### src/rtl/memory_stage.sv
// memory_stage: pipeline stage after execute. Passes ALU results straight
// through to write-back and runs LW/SW against a req/ack data memory,
// stalling upstream while an access is outstanding.
// Optional feature: define MS_TIMEOUT_EN to abandon an access that gets no
// ack within TIMEOUT_CYCLES request cycles and flag it on ms_o_mem_err.
module memory_stage #(
  parameter int DWIDTH         = 32,
  parameter int OPCODE_WIDTH   = 6,
  parameter int REG_WIDTH      = 5,
  parameter int TIMEOUT_CYCLES = 16
) (
  input  logic                    ms_i_clk,
  input  logic                    ms_i_rst_n,
  input  logic                    ms_i_ce,
  input  logic [OPCODE_WIDTH-1:0] ms_i_opcode,
  input  logic [DWIDTH-1:0]       ms_i_alu_value,
  input  logic [DWIDTH-1:0]       ms_i_data_rt,
  input  logic [REG_WIDTH-1:0]    ms_i_rd_addr,
  input  logic                    ms_i_reg_write,
  input  logic                    ms_i_mem_ack,
  input  logic [DWIDTH-1:0]       ms_i_mem_rdata,
  output logic                    ms_o_mem_req,
  output logic                    ms_o_mem_we,
  output logic [DWIDTH-1:0]       ms_o_mem_addr,
  output logic [DWIDTH-1:0]       ms_o_mem_wdata,
  output logic                    ms_o_stall,
  output logic                    ms_o_ce,
  output logic [DWIDTH-1:0]       ms_o_wb_data,
  output logic [REG_WIDTH-1:0]    ms_o_rd_addr,
  output logic                    ms_o_reg_write,
  output logic                    ms_o_mem_err
);

  localparam logic [OPCODE_WIDTH-1:0] OP_LW = OPCODE_WIDTH'(6'h23);
  localparam logic [OPCODE_WIDTH-1:0] OP_SW = OPCODE_WIDTH'(6'h2B);

  typedef enum logic {IDLE, BUSY} state_t;

  state_t                 state;
  logic [REG_WIDTH-1:0]   lat_rd;
  logic                   lat_rw;
  logic                   is_mem_op;

  assign is_mem_op  = (ms_i_opcode == OP_LW) || (ms_i_opcode == OP_SW);
  assign ms_o_stall = (state == BUSY);

`ifdef MS_TIMEOUT_EN
  localparam int CNT_W = $clog2(TIMEOUT_CYCLES + 1);
  localparam logic [CNT_W-1:0] CNT_LAST = CNT_W'(TIMEOUT_CYCLES - 1);

  logic [CNT_W-1:0] req_cnt;
  logic             err_q;

  assign ms_o_mem_err = err_q;
`else
  assign ms_o_mem_err = 1'b0;
`endif

  // Stage FSM: accept from execute in IDLE, hold the memory handshake in BUSY.
  // NOTE: every register here uses non-blocking assignment so all of them
  // update from the same pre-edge values; blocking would create ordering races.
  always_ff @(posedge ms_i_clk or negedge ms_i_rst_n) begin
    if (!ms_i_rst_n) begin
      state          <= IDLE;
      lat_rd         <= '0;
      lat_rw         <= 1'b0;
      ms_o_mem_req   <= 1'b0;
      ms_o_mem_we    <= 1'b0;
      ms_o_mem_addr  <= '0;
      ms_o_mem_wdata <= '0;
      ms_o_ce        <= 1'b0;
      ms_o_wb_data   <= '0;
      ms_o_rd_addr   <= '0;
      ms_o_reg_write <= 1'b0;
`ifdef MS_TIMEOUT_EN
      req_cnt        <= '0;
      err_q          <= 1'b0;
`endif
    end else begin
      // Default: result-valid and error are single-cycle pulses.
      ms_o_ce <= 1'b0;
`ifdef MS_TIMEOUT_EN
      err_q   <= 1'b0;
`endif
      unique case (state)
        IDLE: begin
          if (ms_i_ce) begin
            if (is_mem_op) begin
              state          <= BUSY;
              ms_o_mem_req   <= 1'b1;
              ms_o_mem_we    <= (ms_i_opcode == OP_SW);
              ms_o_mem_addr  <= {ms_i_alu_value[DWIDTH-1:2], 2'b00};
              ms_o_mem_wdata <= ms_i_data_rt;
              lat_rd         <= ms_i_rd_addr;
              lat_rw         <= ms_i_reg_write;
`ifdef MS_TIMEOUT_EN
              req_cnt        <= '0;
`endif
            end else begin
              ms_o_ce        <= 1'b1;
              ms_o_wb_data   <= ms_i_alu_value;
              ms_o_rd_addr   <= ms_i_rd_addr;
              ms_o_reg_write <= ms_i_reg_write;
            end
          end
        end
        BUSY: begin
          if (ms_i_mem_ack) begin
            // Ack takes priority over a timeout expiring on the same edge.
            state          <= IDLE;
            ms_o_mem_req   <= 1'b0;
            ms_o_ce        <= 1'b1;
            ms_o_rd_addr   <= lat_rd;
            ms_o_wb_data   <= ms_o_mem_we ? '0 : ms_i_mem_rdata;
            ms_o_reg_write <= ms_o_mem_we ? 1'b0 : lat_rw;
          end
`ifdef MS_TIMEOUT_EN
          else if (req_cnt == CNT_LAST) begin
            // Abandon the access; retire it as a non-writing error result.
            state          <= IDLE;
            ms_o_mem_req   <= 1'b0;
            ms_o_ce        <= 1'b1;
            ms_o_rd_addr   <= lat_rd;
            ms_o_wb_data   <= '0;
            ms_o_reg_write <= 1'b0;
            err_q          <= 1'b1;
          end else begin
            req_cnt <= req_cnt + 1'b1;
          end
`endif
        end
        default: state <= IDLE;
      endcase
    end
  end

endmodule

### config.mk
export PLATFORM = asap7
export DESIGN_NAME = memory_stage
export DESIGN_NICKNAME = d
export VERILOG_FILES = /design/src/rtl/memory_stage.sv
export SDC_FILE = /design/constraint.sdc
export NUM_CORES = 1
export LEC_CHECK = 0
export BUFFER_PORTS_ARGS = -buffer_cell BUFx2_ASAP7_75t_R
export CORE_MARGIN = 1
export CORE_UTILIZATION = 38
export CORNER = TC
export CTS_CLUSTER_SIZE = 30
export DETAILED_ROUTE_END_ITERATION = 12
export GPL_TIMING_DRIVEN = 0
export PLACE_DENSITY = 0.75
export SETUP_SLACK_MARGIN = 5.0
export SLEW_MARGIN = 40
export SYNTH_ARGS = -nofsm -noshare
export SYNTH_HDL_FRONTEND = slang
export SYNTH_SLANG_ARGS = --single-unit
### constraint.sdc
# times in ps, capacitances in fF
create_clock -name ms_i_clk -period 280 [get_ports ms_i_clk]
set_input_delay 14 -clock ms_i_clk [delete_from_list [all_inputs] [get_ports ms_i_clk]]
set_output_delay 14 -clock ms_i_clk [all_outputs]
set_load 1 [all_outputs]
==> out/results.ini <==
[run_status]
status=complete, no violations

[power_and_ir_drop]
power.leakage_nw=88.9
ir_worst_vdd_mv=3.10
power_density_nw_per_um2=9850
p_total_w=0.00115

[layout]
nFillCells=930
multi_input_area_um2=24.3
area_growth_pct=56.7
final_cells=1151
seqCellArea_um2=41.7
final_cell_mix=BUFx2, DFFASRHQNx1, TIEHIx1, INVx1, AO21x1
fin_nets=1156
final_common_cell=BUFx2
drive_gt1_share_pct=60.2
num_antenna_cells=0
fin_util_pct=60.7

[sta]
min_period_ps=264
finClkSkew_ps=4.39
fmax_mhz=3780
finalCritPeriodShare_pct=94.4
setup_viol=0
slew_headroom_pct=60.2
hold_viol_final=0
maxSlewViolCount=0
worst_pin_slew_ps=127
timing.setup.tns_ps=0
worst_hold_slack_ps=4.07
rsz0062_at_grt=false

[synth]
seq_area_frac_synth_pct=56.1
synth-seq-cells=110
syn_inst=487
synthDistinctLibCells=22
synth-xor-area-share_pct=0
yosys_warnings=1
synth_compound_area_share_pct=22.5
synth_fa_ha_area_share_pct=0
synthSimpleGateAreaFrac_pct=10.1
syn_area_um2=74.3
synth_area_per_cell_um2=0.153
synth_comb_area_leader=compound AO/OA/AOI/OAI gates

[clocking]
cts_made_buffers=9
clk_pin_slew_ps=31
cts_root_buffer=BUFx4
cts_buffer_depth=2
clk_latency_ps=66
cts_setup_buffers=0
cts_tree=done
cts_max_level=3
cts.sinks=110

[worst_setup_path]
start_kind=flip-flop
crit_type=reg -> reg
cp.required_ps=330
rrSetupSlack_ps=16
critical-path-max-stage-delay_ps=75
slowest_stage=DFFASRHQNx1
crit_path_end_kind=flip-flop
path_cells=BUFx12f -> NAND2x2 -> AO21x2 -> NAND2x1 -> BUFx4f -> BUFx6f -> OA21x2
critPathMaxFanout=10
cp.arrival_ps=315

[floorplan]
die_y_um=16.0
core-area_um2=192
placementRows=51
die_area_um2=255
die_w_um=16.0
io_pins=219
start_util_pct=38.7

[placement]
place_hpwl_um=1460
port-buffer-count=215
placed_cells=917
place_congestion=0.567

[hold_path]
hp-class=in -> reg

[run]
drv_cap=0

[global_route]
track_usage_pct=10.2
grt_pass1_wl_um=3360
grt_remaining_overflow=0
grt_max_degree=44
grt_pass1_vias=6658

[routing]
drt-initial-drc-count=128
drc=0
routed_via_density=6.18
wire_per_inst_um=1.92
dr.pass1.iters=4
vias=7109
wl_um=2210
antenna_left=0

[metrics by stage]
stage               setup WS (ps)  area, µm²
floorplan                    41.3       79.2
global placement             17.9       97.8
detailed placement           17.6       98.7
CTS                          12.7        114
global route                 7.47        116
finish                       15.8        116
[report_power, final]
group	internal (W)	switching, W	leakage, nW	total [W]
Combinational	0.000215	0.000170	67.9	0.000386
Clock	0.000104	0.000155	2.24	0.000259
Sequential	0.000476	0.0000270	18.8	0.000503
[worst paths after layout]
check / depth (start not counted) / from / end
max in group asynchronous: 5 / ms_i_rst_n / ms_o_wb_data[0]
min: 4 / ms_i_reg_write / ms_o_reg_write
min in group asynchronous: 5 / ms_i_rst_n / ms_o_rd_addr[0]
max: 7 / ms_o_stall / ms_o_wb_data[26]
min reg2reg: 2 / ms_o_mem_wdata[29] / ms_o_mem_wdata[29]
max reg2reg: 7 / ms_o_stall / ms_o_wb_data[26]
[per-layer routing]
layer  global-route usage, %  wire length, µm  vias to the layer above
M1                         -                -                     2580
M2                      22.1              760                     3812
M3                      19.7             1040                      604
M4                      4.39              294                      113
M5                      4.10              110                        0
M6                         0                0                        0
M7                         0                0                        -
[area by class of cell]
| cell class | count | share of cell area (%) |
|---|---|---|
| clock buffer | 12 | 1.26 |
| inverter | 105 | 4.01 |
| tie | 113 | 4.24 |
| sequential | 110 | 35.8 |
| buffer | 38 | 3.13 |
| timing repair buffer | 435 | 27.9 |
| multi-input combinational | 232 | 20.8 |
| tap | 102 | 2.55 |
| clock inverter | 4 | 0.288 |
[Yosys cell counts (all sizes together)]
library cell / count / area [µm²]
BUF: 38 / 3.60
AND3: 3 / 0.262
AO221: 6 / 0.875
AO21: 69 / 6.05
AO222: 32 / 5.60
NOR2: 11 / 0.962
TIEHI: 1 / 0.0437
TIELO: 1 / 0.0437
DFFASRHQN: 110 / 41.7
INV: 105 / 4.67
OAI21: 1 / 0.117
OA21: 40 / 4.08
NAND3: 1 / 0.160
NAND2: 3 / 0.379
AND2: 64 / 5.60
OR2: 2 / 0.175
[state kept, by name, summed over array words and instances, names as in the netlist]
signal	count
lat_rw	1
ms_o_stall	1
lat_rd	5
ms_o_rd_addr	5
ms_o_reg_write	1
ms_o_wb_data	32
ms_o_mem_we	1
ms_o_mem_addr	30
ms_o_mem_req	1
ms_o_mem_wdata	32
ms_o_ce	1
[critical path: cells and delay by family (launching register included)]
kind	cells	cell delay (ps)
AO/OA/AOI/OAI	2	54
buffers and inverters	3	83
flip-flops	1	75
AND/OR/NAND/NOR	2	30
[what timing repair did]
| action | CTS | global route |
|---|---|---|
| endpoints found under the hold margin | 218 | 14 |
| hold buffers | 188 | 30 |
| endpoints found under the setup margin | 0 | 10 |
| resized for setup | 0 | 2 |
[cells by family after synthesis]
| family | Yosys count |
|---|---|
| AO/OA/AOI/OAI | 148 |
| buffers and inverters | 143 |
| flip-flops | 110 |
| AND/OR/NAND/NOR | 84 |
| other | 2 |
(Power assumes the default switching activity.)
